`config.mk`:
```
export PLATFORM = asap7
export DESIGN_NAME = prbs_stream_ctrl
export DESIGN_NICKNAME = d
export VERILOG_FILES = /design/src/rtl/prbs_stream_ctrl.sv
export SDC_FILE = /design/constraint.sdc
export NUM_CORES = 1
export LEC_CHECK = 0
export BUFFER_PORTS_ARGS = -buffer_cell BUFx2_ASAP7_75t_R
export CORE_ASPECT_RATIO = 1.1
export CORE_MARGIN = 1.5
export CORE_UTILIZATION = 50
export CORNER = TC
export DETAILED_ROUTE_END_ITERATION = 8
export GPL_ROUTABILITY_DRIVEN = 0
export HOLD_SLACK_MARGIN = 5.0
export PLACE_DENSITY = 0.76
export SLEW_MARGIN = 25
export SYNTH_ARGS = -nofsm -noshare
export SYNTH_HDL_FRONTEND = slang
export SYNTH_SLANG_ARGS = --single-unit
```
`constraint.sdc`:
```
# times in ps, capacitances in fF
create_clock -name clk -period 400 [get_ports clk]
set_input_delay 40 -clock clk [delete_from_list [all_inputs] [get_ports clk]]
set_output_delay 40 -clock clk [all_outputs]
set_load 2 [all_outputs]
```
`src/rtl/prbs_stream_ctrl.sv`:
```
// PRBS word sequencer: LFSR state register, bit_masked word expander, valid/ready out.
// Optional PRBS_ERR_INJECT_EN adds err_inject to flip bit 0 of one accepted word.
module bit_masked #(
  parameter int unsigned POL_W = 7,
  parameter logic [POL_W:0] POL_MASK = 8'hC0,
  parameter int unsigned DW = 16
) (
  input  logic [POL_W-1:0] state_i,
  output logic [DW-1:0]    pn_o
);

  logic [POL_W-1:0] s;
  logic             fb;

  // Step the Fibonacci LFSR DW times; first generated bit lands in the MSB.
  always_comb begin
    s    = state_i;
    fb   = 1'b0;
    pn_o = '0;
    for (int i = 0; i < DW; i++) begin
      fb = ^(s & POL_MASK[POL_W:1]);
      s  = {s[POL_W-2:0], fb};
      pn_o[DW-1-i] = fb;
    end
  end

endmodule

module prbs_stream_ctrl #(
  parameter int unsigned POL_W = 7,
  parameter logic [POL_W:0] POL_MASK = 8'hC0,
  parameter int unsigned DW = 16,
  parameter int unsigned CNT_W = 16
) (
  input  logic             clk,
  input  logic             rst_n,
  input  logic             seed_load,
  input  logic [POL_W-1:0] seed,
  input  logic             start,
  input  logic             stop,
`ifdef PRBS_ERR_INJECT_EN
  input  logic             err_inject,
`endif
  input  logic [CNT_W-1:0] burst_len,
  output logic [DW-1:0]    out_data,
  output logic             out_valid,
  input  logic             out_ready,
  output logic             busy,
  output logic             done,
  output logic [CNT_W-1:0] word_cnt
);

  localparam logic [1:0] S_IDLE = 2'd0;
  localparam logic [1:0] S_RUN  = 2'd1;
  localparam logic [1:0] S_DONE = 2'd2;

  logic [POL_W-1:0] state_q, state_d;
  logic [1:0]       fsm_q, fsm_d;
  logic [CNT_W-1:0] len_q, len_d;
  logic [CNT_W-1:0] cnt_q, cnt_d;
  logic [DW-1:0]    pn;
  logic             accept;
  logic             last_word;

  bit_masked #(
    .POL_W   (POL_W),
    .POL_MASK(POL_MASK),
    .DW      (DW)
  ) u_pn (
    .state_i(state_q),
    .pn_o   (pn)
  );

  assign out_valid = (fsm_q == S_RUN);
  assign busy      = (fsm_q == S_RUN);
  assign done      = (fsm_q == S_DONE);
  assign word_cnt  = cnt_q;
  assign accept    = out_valid & out_ready;
  assign last_word = (len_q != '0) &&
                     (cnt_q == len_q - CNT_W'(1));

  always_comb begin
    state_d = state_q;
    fsm_d   = fsm_q;
    len_d   = len_q;
    cnt_d   = cnt_q;
    unique case (1'b1)
      (fsm_q == S_IDLE): begin
        // Zero seed would lock the LFSR, so it maps to all-ones.
        if (seed_load) begin
          state_d = (seed == '0) ? '1 : seed;
        end
        if (start) begin
          fsm_d = S_RUN;
          len_d = burst_len;
          cnt_d = '0;
        end
      end
      (fsm_q == S_RUN): begin
        if (accept) begin
          state_d = pn[POL_W-1:0];
          cnt_d   = cnt_q + CNT_W'(1);
        end
        if (stop) begin
          fsm_d = S_IDLE;
        end else if (accept && last_word) begin
          fsm_d = S_DONE;
        end
      end
      default: begin
        fsm_d = S_IDLE;
      end
    endcase
  end

  always_ff @(posedge clk or negedge rst_n) begin
    if (!rst_n) begin
      state_q <= '1;
      fsm_q   <= S_IDLE;
      len_q   <= '0;
      cnt_q   <= '0;
    end else begin
      state_q <= state_d;
      fsm_q   <= fsm_d;
      len_q   <= len_d;
      cnt_q   <= cnt_d;
    end
  end

`ifdef PRBS_ERR_INJECT_EN
  logic err_q, err_d;

  always_comb begin
    err_d = err_q;
    if (accept) begin
      err_d = 1'b0;
    end
    if (err_inject) begin
      err_d = 1'b1;
    end
    if (stop) begin
      err_d = 1'b0;
    end
  end

  always_ff @(posedge clk or negedge rst_n) begin
    if (!rst_n) begin
      err_q <= 1'b0;
    end else begin
      err_q <= err_d;
    end
  end

  assign out_data = pn ^ {{(DW-1){1'b0}}, err_q & out_valid};
`else
  assign out_data = pn;
`endif

endmodule

```
Word level (Yosys, flattened, before mapping)
Cells that the tools add are included.
{"block": "totals", "register_bits": 41, "wordCells": 51, "inputBits": 29, "output_inout_bits": 35}
{"block": "op_classes", "mux": 11, "bitwise_logic": 1, "n_eq_ne": 7, "add_sub_neg": 2, "n_reduce_logical": 26}
{"operator": "XOR reduction 7 bit", "n": 16}
{"operator": "2-to-1 mux 16 bit", "n": 2}
{"operator": "one-hot mux 16 bit (2 select lines)", "n": 1}
{"operator": "2-to-1 mux 7 bit", "n": 3}
{"operator": "adder 16 x 1 -> 16 bit (second input constant)", "n": 1}
{"operator": "equality test 16 bit", "n": 1}
{"operator": "nonzero test 16 bit", "n": 1}
{"operator": "subtractor 16 x 1 -> 16 bit (second input constant)", "n": 1}
{"operator": "one-hot mux 7 bit (2 select lines)", "n": 1}
{"operator": "logical NOT 7 bit", "n": 1}
{"operator": "2-to-1 mux 2 bit", "n": 3}
{"operator": "AND reduction 3 bit", "n": 2}
{"operator": "!= test 2 bit (second input constant)", "n": 2}
{"operator": "one-hot mux 2 bit (2 select lines)", "n": 1}
{"operator": "AND reduction 2 bit", "n": 2}
{"operator": "!= test 3 x 2 -> 1 bit (second input constant)", "n": 1}
{"operator": "equality test 2 x 1 -> 1 bit (second input constant)", "n": 1}
{"operator": "equality test 2 bit (second input constant)", "n": 1}
{"operator": "logical AND 1 bit", "n": 2}
{"operator": "logical NOT 2 bit", "n": 1}
{"operator": "!= test 2 x 1 -> 1 bit (second input constant)", "n": 1}
{"operator": "nonzero test 2 bit", "n": 1}
{"operator": "bitwise AND 1 bit", "n": 1}

Longest topological paths before layout
Gate-level depths: netlist of run 1.
{"block": "depth", "word_depth": 7, "mapped_depth": 7, "ltp_nobuf": 6}

Modules after synthesis
From an unflattened synthesis of run 1, not the netlist that was laid out.
{"block": "hier_totals", "cells_unflattened": 294, "hier_area_um2": 41.713}
{"mod": "prbs_stream_ctrl", "instances": 1, "area_per_inst_um2": 39.002, "cells_each": 276, "seq_area_each_um2": 15.542}
{"mod": "bit_masked", "instances": 1, "area_per_inst_um2": 2.712, "cells_each": 18, "seq_area_each_um2": 0.000}

Worst setup path after synthesis of run 1
OpenSTA, ideal clock, no wires.
{"block": "synth_timing", "path_type": "reg2reg", "startpoint": "reg len_q[3]", "endpoint": "reg fsm_q[1]", "slack_ps": 57.0, "period_less_slack_ps": 343.0, "t_arrival_ps": 315.3, "n_path_buf": 1, "setup_ps": 27.6, "t_required_ps": 372.4, "stages_incl_launch_ff": 8, "path_cell_list": "DFFASRHQNx1 AND4x1 BUFx2 AND5x1 AND4x1 XNOR2x2 OR5x1 AOI211x1"}
{"block": "synth_between", "elab_chain_len": 6, "elab_cells_between_ends": 7, "cone_classes": "add/sub: 1; eq/ne: 2; reduce/logical: 4"}
{"item": "from (decl)", "line_no": "59", "source": "logic [CNT_W-1:0] len_q, len_d;"}
{"item": "from (signal assigned)", "line_no": "125", "source": "len_q <= len_d;"}
{"item": "subtractor 16 x 1 -> 16 bit", "line_no": "80", "source": "(cnt_q == len_q - CNT_W'(1));"}
{"item": "equality test 16 bit", "line_no": "80"}
{"item": "logical AND 1 bit (*)", "line_no": "79", "source": "assign last_word = (len_q != '0) &&"}
{"item": "logical AND 1 bit (*)", "line_no": "106", "source": "end else if (accept && last_word) begin"}
{"item": "!= test 3 x 2 -> 1 bit (no line) (*)"}
{"item": "AND reduction 2 bit (no line) (*)"}
{"item": "to (signal assigned)", "line_no": "124", "source": "fsm_q <= fsm_d;"}
{"item": "to (decl)", "line_no": "58", "source": "logic [1:0] fsm_q, fsm_d;"}
Every way passes the cells marked *; elsewhere a longest branch is shown, timed or not.
A chain may end at the register's enable or synchronous reset.

Worst setup path after layout of run 1
Ends and elaborated chain as after synthesis.

==> impl_metrics.env, run 1 <==
export IMPL_synth_simple_area_share_pct=23.2
export IMPL_num_vias=2993
export IMPL_yosysSeqAreaShare_pct=38.3
export IMPL_worstPathRequired_ps=437
export IMPL_synthCells=287
export IMPL_synth_compound_area_share_pct=14.4
export IMPL_postLayoutCellArea_sq_um=49.6
export IMPL_track_usage_pct=7.10
export IMPL_clock_fmax_ghz=2.74
export IMPL_clockBufferDepth=2
export IMPL_min_period_ps=364
export IMPL_setup_tns_ps=0
export IMPL_grt_setup_unrepaired="false"
export IMPL_power_mw=0.555
export IMPL_critPathKind="reg -> reg"
export IMPL_hp_class="in -> reg"
export IMPL_ir_drop_uv=5170
export IMPL_synth_xor_area_share_pct=17.9
export IMPL_ys_types=29
export IMPL_p_sw_mw=0.221
export IMPL_grt_max_degree=42
export IMPL_synthAdderAreaFrac_pct=0
export IMPL_antenna_cells=0
export IMPL_ys_warn_count=1
export IMPL_end_kind="flip-flop"
export IMPL_p_clk_share_pct=11.7
export IMPL_yosys_area_top_type_share_pct=38.3
export IMPL_synth_comb_area_leader="simple AND/OR/NAND/NOR gates"
export IMPL_min_from="burst_len[4]"
export IMPL_overflow=0
export IMPL_grt_pass1_vias=2758
export IMPL_final_setup_viol_count=0
export IMPL_final_cells=467
export IMPL_cts_tree="built"
export IMPL_critical_path_arrival_ps=401
export IMPL_die_x_um=11.6
export IMPL_final_cell_mix="BUFx2, DFFASRHQNx1, TIEHIx1"
export IMPL_final_nets=427
export IMPL_drv_cap=0
export IMPL_post_dp_cell_area_sq_um=48.0
export IMPL_slew_viol_final=0
export IMPL_die_y_um=12.4
export IMPL_cts_setup_buffers=0
export IMPL_skew_ps=6.80
export IMPL_hpwl_um=644
export IMPL_cts_buffers=5
export IMPL_final_common_cell="BUFx2"
export IMPL_placedCellCount=447
export IMPL_outcome="complete, no violations"
export IMPL_routedWlPerCell_um=1.77
export IMPL_drc=0
export IMPL_clockRootBuffer="BUFx2"
export IMPL_die_area_sq_um=144
export IMPL_worst_pin_slew_ps=190
export IMPL_drt_wl_total_um=827
export IMPL_drive_gt1_share_pct=40.1
export IMPL_core_area_sq_um=78.3
export IMPL_comb_power_share_pct=59.2
export IMPL_cp_start_kind="flip-flop"
export IMPL_syn_avg_cell_area_sq_um=0.141
export IMPL_synth_area_sq_um=40.5
export IMPL_start_util_pct=51.8
export IMPL_io_buffers=63
export IMPL_clk_transition_reported_paths_ps=42
export IMPL_drt_iter0_drc=85
export IMPL_postRouteAntennaNets=0
export IMPL_synth_top_cell_by_area="DFFASRHQNx1"
export IMPL_htree_levels=2
export IMPL_power_frac_seq_pct=29.0
export IMPL_reg2reg_setup_slack_ps=36
export IMPL_hold_viol=0
export IMPL_dr_pass1_iters=3
export IMPL_crit_start="len_q[3]$_DFFE_PN0P_"
export IMPL_clkSinkCount=41
export IMPL_areaGrowthSynthToFinish_pct=22.4
export IMPL_critPathMaxFanout=10
export IMPL_powerDensity_nw_per_um2=11200
export IMPL_sw_frac_of_total_pct=39.9
export IMPL_hold_ws_ps=12.1
export IMPL_slew_headroom_pct=40.6
export IMPL_yosys_register_bits=41
export IMPL_grt_pass1_wl_um=1340
export IMPL_p_int_mw=0.334
export IMPL_cts_resized=0
export IMPL_leakage_nw=34.1
export IMPL_via_per_inst=6.41
export IMPL_io_pins=64
export IMPL_ys_top_cells_by_area="DFFASRHQNx1, XNOR2x2, XOR2x2"
export IMPL_fp_row_count=34
export IMPL_clk_latency_ps=57
export IMPL_fin_crit_sh_pct=91.1
export IMPL_r2r_start="len_q[3]$_DFFE_PN0P_"
[per-stage QoR]
step / setup WS [ps] / util [%]
after CTS: 36.4 / 63.3
final: 35.6 / 63.3
after floorplan: 57.0 / -
after global routing: 29.9 / 63.3
after global placement: 47.0 / 61.3
after detailed placement: 40.6 / 61.3
[worst paths after layout]
kind | endpoint | depth (start not counted)
max | fsm_q[1]$_DFFE_PN0P_ | 6
min | len_q[4]$_DFFE_PN0P_ | 3
max reg2reg | fsm_q[1]$_DFFE_PN0P_ | 6
min reg2reg | word_cnt[6]$_DFFE_PN0P_ | 2
max in group asynchronous | state_q[1]$_DFFE_PN1P_ | 1
min in group asynchronous | word_cnt[4]$_DFFE_PN0P_ | 1
[state kept, by name, indices dropped and copies added (netlist names)]
signal / count
fsm_q: 2
len_q: 16
state_q: 7
word_cnt: 16
[critical path, stage by stage (launching register included)]
cell	delay [ps]
DFFASRHQNx1	86
AND4x1	70
AND5x1	55
AND4x1	35
XNOR2x2	35
OR5x1	47
AOI211x1	17
[final cells by class]
type | count | area [sq um]
sequential | 41 | 15.5
tie | 41 | 1.79
inverter | 31 | 1.36
timing repair buffer | 78 | 5.73
clock buffer | 6 | 0.539
fill | 437 | 28.7
clock inverter | 2 | 0.160
multi-input combinational | 200 | 22.5
tap | 68 | 1.98
[power by group through the flow]
stage	Clock, mW	Combinational, mW	Sequential (mW)
after CTS	0.0659	0.332	0.161
final	0.0652	0.329	0.161
after global routing	0.0683	0.346	0.164
after floorplan	0	0.254	0.155
after global placement	0	0.327	0.164
after detailed placement	0	0.329	0.165
[Yosys cell counts (all sizes together)]
cell       count
NAND2          8
OA211          1
NOR3           1
OR2            3
OA22           7
AO22           1
OA21           6
NAND3          1
NOR2          18
AOI211         3
OR5            6
OAI21          5
AND4           8
AOI21          2
TIEHI          1
OR3           14
AND3          17
DFFASRHQN     41
AND2          14
AO21          30
XNOR2         27
BUF           14
INV           31
XOR2          18
OR4            8
AND5           2
[repair_timing]
item                                    4_1_cts  5_1_grt
hold buffers                                 12        0
endpoints found under the setup margin        0        0
endpoints found under the hold margin        13        0
[routing by layer]
| metal | up-vias | wire length [um] | global-route usage, % |
|---|---|---|---|
| M1 | 1149 | - | - |
| M2 | 1623 | 322 | 16.3 |
| M3 | 193 | 392 | 14.1 |
| M4 | 28 | 83 | 1.96 |
| M5 | 0 | 28 | 2.29 |
| M6 | 0 | 0 | 0 |
| M7 | - | 0 | 0 |
[cells by family (layout without fill, tap and decap cells)]
logic type	after synthesis	after routing
XOR/XNOR	45	45
flip-flops	41	41
AO/OA/AOI/OAI	55	55
AND/OR/NAND/NOR	100	100
other	1	41
buffers and inverters	45	117
Power figures use the tool's default switching activity.
==> run 2, diff against run 1 <==
--- a/config.mk
+++ b/config.mk
@@ -6,14 +6,13 @@
 export NUM_CORES = 1
 export LEC_CHECK = 0
 export BUFFER_PORTS_ARGS = -buffer_cell BUFx2_ASAP7_75t_R
-export CORE_ASPECT_RATIO = 1.1
 export CORE_MARGIN = 1.5
-export CORE_UTILIZATION = 50
+export CORE_UTILIZATION = 31
 export CORNER = TC
 export DETAILED_ROUTE_END_ITERATION = 8
 export GPL_ROUTABILITY_DRIVEN = 0
 export HOLD_SLACK_MARGIN = 5.0
-export PLACE_DENSITY = 0.76
+export PLACE_DENSITY = 0.53
 export SLEW_MARGIN = 25
 export SYNTH_ARGS = -nofsm -noshare
 export SYNTH_HDL_FRONTEND = slang
==> run 2 against run 1 <==
- combinational power barely moved
- cell area is 1.6% higher
- core utilization down 23 points
- sequential share of layout area decreased by 0.49 points
- setup slack better by 11 ps
- clock power up 13%
- critical path depth did not move
- first-iteration DRC count shrank 34%
==> impl_metrics.env, run 2 (same netlist as run 1, synthesis figures left out) <==
export IMPL_setup_tns_ps=0
export IMPL_core_area_sq_um=126
export IMPL_die_area_sq_um=208
export IMPL_io_pins=64
export IMPL_cts_hold_buf=13
export IMPL_slew_viol_final=0
export IMPL_worstPathRequired_ps=439
export IMPL_drc=0
export IMPL_clkSinkCount=41
export IMPL_wl_m4_um=60
export IMPL_drt_iter0_drc=56
export IMPL_io_buffers=63
export IMPL_num_vias=2962
export IMPL_critical_path_arrival_ps=392
export IMPL_grt_max_degree=31
export IMPL_die_x_um=14.4
export IMPL_clk_latency_ps=57
export IMPL_grt_pass1_wl_um=1430
export IMPL_critPathMaxFanout=10
export IMPL_clock_fmax_ghz=2.83
export IMPL_ir_drop_uv=4110
export IMPL_fill_cells=671
export IMPL_via_per_inst=6.12
export IMPL_hp_class="in -> async"
export IMPL_slew_headroom_pct=56.4
export IMPL_hold_viol=0
export IMPL_setup_ws_ps=46.8
export IMPL_outcome="complete, no violations"
export IMPL_critPathKind="reg -> reg"
export IMPL_preCtsSetupSlack_ps=44.0
export IMPL_track_usage_pct=5.31
export IMPL_wl_m3_um=412
export IMPL_hpwl_um=713
export IMPL_cts_resized=0
export IMPL_start_util_pct=32.1
export IMPL_drv_cap=0
export IMPL_final_cell_mix="BUFx2, DFFASRHQNx1, TIEHIx1"
export IMPL_routedWlPerCell_um=1.86
export IMPL_powerDensity_nw_per_um2=11200
export IMPL_final_nets=430
export IMPL_clk_transition_reported_paths_ps=23
export IMPL_postRouteAntennaNets=0
export IMPL_cp_start_kind="flip-flop"
export IMPL_cts_tree="built"
export IMPL_clockBufferDepth=2
export IMPL_clockRootBuffer="BUFx4"
export IMPL_dr_pass1_iters=3
export IMPL_die_y_um=14.4
export IMPL_final_common_cell="BUFx2"
export IMPL_cts_setup_buffers=0
export IMPL_antenna_cells=0
export IMPL_grt_setup_unrepaired="false"
export IMPL_leakage_nw=34.6
export IMPL_finish_utilization_pct=40.0
export IMPL_power_mw=0.566
export IMPL_final_setup_viol_count=0
export IMPL_worst_pin_slew_ps=140
export IMPL_areaGrowthSynthToFinish_pct=24.3
export IMPL_skew_ps=3.52
export IMPL_htree_levels=2
export IMPL_overflow=0
export IMPL_drive_gt1_share_pct=40.5
export IMPL_fp_row_count=41
export IMPL_drt_wl_total_um=899
export IMPL_cts_buffers=5
export IMPL_min_period_ps=353
export IMPL_end_kind="flip-flop"
export IMPL_wl_m2_um=399
export IMPL_fin_crit_sh_pct=88.3
export IMPL_grt_pass1_vias=2758
run 2: layout make-up:
cell class                      instances  area [sq um]  share of cell area (%)
Clock buffer                            7         0.758                    1.50
Clock inverter                          1        0.0729                   0.145
Inverter                               31          1.36                    2.69
Multi-Input combinational cell        200          22.5                    44.7
Sequential cell                        41          15.5                    30.8
Tap cell                               82          2.39                    4.74
Tie cell                               41          1.79                    3.56
Timing Repair Buffer                   81          5.98                    11.9
run 2: worst max-delay path, cell delays in order (launching register included):
cell,delay [ps]
DFFASRHQNx1,78
AND4x1,67
AND5x1,54
AND4x1,35
XNOR2x2,36
OR5x1,47
AOI211x1,17
run 2: metrics by stage:
stage | hold slack [ps] | instances | cell area, sq um
finish | 14.5 | 484 | 50.4
global route | 12.8 | 484 | 50.4
CTS | 15.2 | 484 | 50.4
detailed placement | 64.9 | 463 | 48.6
global placement | 64.5 | 463 | 48.6
floorplan | 13.3 | 327 | 42.3
run 2: report_power, final:
group          internal (mW)  switching, mW  total (mW)
combinational          0.190          0.141       0.331
clock                 0.0344         0.0396      0.0740
sequential             0.122         0.0384       0.161
run 2: final timing paths:
kind                                          startpoint                       end  slack (ps)  depth (start not counted)
worst max register to register      len_q[0]$_DFFE_PN0P_      fsm_q[1]$_DFFE_PN0P_          47                          6
worst max-delay path                len_q[0]$_DFFE_PN0P_      fsm_q[1]$_DFFE_PN0P_          47                          6
min in group clk                            burst_len[8]      len_q[8]$_DFFE_PN0P_          17                          3
worst min register to register  word_cnt[10]$_DFFE_PN0P_  word_cnt[10]$_DFFE_PN0P_          76                          1
worst min-delay path                               rst_n      len_q[3]$_DFFE_PN0P_          15                          2
max in group asynchronous                          rst_n  word_cnt[14]$_DFFE_PN0P_         299                          3
run 2: metal layers:
metal / track usage [%] / part of all wire (%) / vias to the layer above
M1: - / - / 1153
M2: 12.7 / 44 / 1645
M3: 9.90 / 46 / 131
M4: 1.97 / 6.7 / 33
M5: 1.52 / 3.0 / 0
M6: 0 / 0 / 0
M7: 0 / 0 / -
==> run 3, diff against run 2 <==
--- a/config.mk
+++ b/config.mk
@@ -7,12 +7,12 @@
 export LEC_CHECK = 0
 export BUFFER_PORTS_ARGS = -buffer_cell BUFx2_ASAP7_75t_R
 export CORE_MARGIN = 1.5
-export CORE_UTILIZATION = 31
+export CORE_UTILIZATION = 50
 export CORNER = TC
 export DETAILED_ROUTE_END_ITERATION = 8
 export GPL_ROUTABILITY_DRIVEN = 0
 export HOLD_SLACK_MARGIN = 5.0
-export PLACE_DENSITY = 0.53
+export PLACE_DENSITY = 0.76
 export SLEW_MARGIN = 25
 export SYNTH_ARGS = -nofsm -noshare
 export SYNTH_HDL_FRONTEND = slang
==> run 3 against run 2 <==
- worst hold slack worse by 1.3 ps
- via count is 0.37% higher
- core utilization is 24 points higher
- sequential power hardly changed
- critical path depth stayed put
- largest power group unchanged
- highest routed layer unchanged
==> impl_metrics.env, run 3 (same netlist as run 1, synthesis figures left out) <==
export IMPL_outcome="complete, no violations"
export IMPL_ir_drop_uv=5020
export IMPL_clkSinkCount=41
export IMPL_fp_row_count=32
export IMPL_leakage_nw=34.0
export IMPL_slew_viol_final=0
export IMPL_critPathMaxFanout=10
export IMPL_drc=0
export IMPL_hold_viol=0
export IMPL_power_mw=0.554
export IMPL_post_dp_cell_area_sq_um=47.9
export IMPL_cts_buffers=5
export IMPL_cts_tree="built"
export IMPL_critPathKind="reg -> reg"
export IMPL_core_area_sq_um=77.4
export IMPL_setup_ws_ps=39.3
export IMPL_overflow=0
export IMPL_antenna_cells=0
export IMPL_hold_ws_ps=13.3
export IMPL_drive_gt1_share_pct=40.1
export IMPL_wl_m2_um=344
export IMPL_clock_fmax_ghz=2.77
export IMPL_grt_setup_unrepaired="false"
export IMPL_cts_resized=0
export IMPL_hp_class="in -> reg"
export IMPL_final_nets=427
export IMPL_final_common_cell="BUFx2"
export IMPL_preCtsSetupSlack_ps=42.7
export IMPL_worstPathRequired_ps=436
export IMPL_htree_levels=2
export IMPL_grt_pass1_vias=2740
export IMPL_postLayoutCellArea_sq_um=49.5
export IMPL_setup_tns_ps=0
export IMPL_cts_setup_buffers=0
export IMPL_track_usage_pct=6.90
export IMPL_fin_crit_sh_pct=90.2
export IMPL_fill_cells=441
export IMPL_placedCellCount=443
export IMPL_areaGrowthSynthToFinish_pct=22.0
export IMPL_routedWlPerCell_um=1.76
export IMPL_clockRootBuffer="BUFx2"
export IMPL_finish_utilization_pct=63.9
export IMPL_final_cell_mix="BUFx2, DFFASRHQNx1, TIEHIx1"
export IMPL_postRouteAntennaNets=0
export IMPL_slew_headroom_pct=40.3
export IMPL_critical_path_arrival_ps=397
export IMPL_die_x_um=12.0
export IMPL_cp_start_kind="flip-flop"
export IMPL_wl_m4_um=78
export IMPL_skew_ps=6.79
export IMPL_dr_pass1_iters=2
export IMPL_io_pins=64
export IMPL_cts_hold_buf=12
export IMPL_drt_wl_total_um=815
export IMPL_die_y_um=12.0
export IMPL_die_area_sq_um=144
export IMPL_final_cells=463
export IMPL_clk_latency_ps=56
export IMPL_powerDensity_nw_per_um2=11200
export IMPL_end_kind="flip-flop"
export IMPL_clockBufferDepth=2
export IMPL_drt_iter0_drc=53
export IMPL_wl_m3_um=368
export IMPL_clk_transition_reported_paths_ps=40
export IMPL_drv_cap=0
export IMPL_via_per_inst=6.42
export IMPL_grt_pass1_wl_um=1330
export IMPL_hpwl_um=642
export IMPL_num_vias=2973
export IMPL_final_setup_viol_count=0
export IMPL_io_buffers=63
export IMPL_start_util_pct=52.4
export IMPL_grt_max_degree=42
export IMPL_min_period_ps=361
export IMPL_worst_pin_slew_ps=191
run 3: cell types whose count changed in the layout (fill, tap and decap cells not counted), sizes merged:
cell,before,now
BUF,88,85
run 3: layer usage:
layer	track usage, %	vias up	part of all wire [%]
M7	0	-	0
M6	0	0	0
M2	16.8	1616	42
M1	-	1147	-
M3	12.9	186	45
M4	2.32	24	9.6
M5	1.75	0	2.8
run 3: path summary, 6_finish.rpt:
check / end / depth (start not counted) / from / slack (ps)
worst min register to register: word_cnt[10]$_DFFE_PN0P_ / 1 / word_cnt[10]$_DFFE_PN0P_ / 72
worst max-delay path: fsm_q[1]$_DFFE_PN0P_ / 6 / len_q[3]$_DFFE_PN0P_ / 39
worst max register to register: fsm_q[1]$_DFFE_PN0P_ / 6 / len_q[3]$_DFFE_PN0P_ / 39
min in group asynchronous: len_q[7]$_DFFE_PN0P_ / 1 / rst_n / 14
worst min-delay path: len_q[1]$_DFFE_PN0P_ / 3 / burst_len[1] / 13
max in group asynchronous: state_q[0]$_DFFE_PN1P_ / 1 / rst_n / 298
run 3: where the power goes:
group	switching, mW	internal, mW
logic	0.141	0.189
clock network	0.0394	0.0246
registers	0.0381	0.122
run 3: critical path: stages, from the launching register on:
cell and delay [ps]:
DFFASRHQNx1 86, AND4x1 68, AND5x1 53, AND4x1 34
XNOR2x2 35, OR5x1 46, AOI211x1 17
run 3: final cells by class:
| cell class | count | area [sq um] | area share, % |
|---|---|---|---|
| Clock buffer | 7 | 0.612 | 1.24 |
| Clock inverter | 1 | 0.0729 | 0.147 |
| Multi-Input combinational cell | 200 | 22.5 | 45.5 |
| Timing Repair Buffer | 78 | 5.73 | 11.6 |
| Inverter | 31 | 1.36 | 2.74 |
| Sequential cell | 41 | 15.5 | 31.4 |
| Tap cell | 64 | 1.87 | 3.77 |
| Tie cell | 41 | 1.79 | 3.62 |
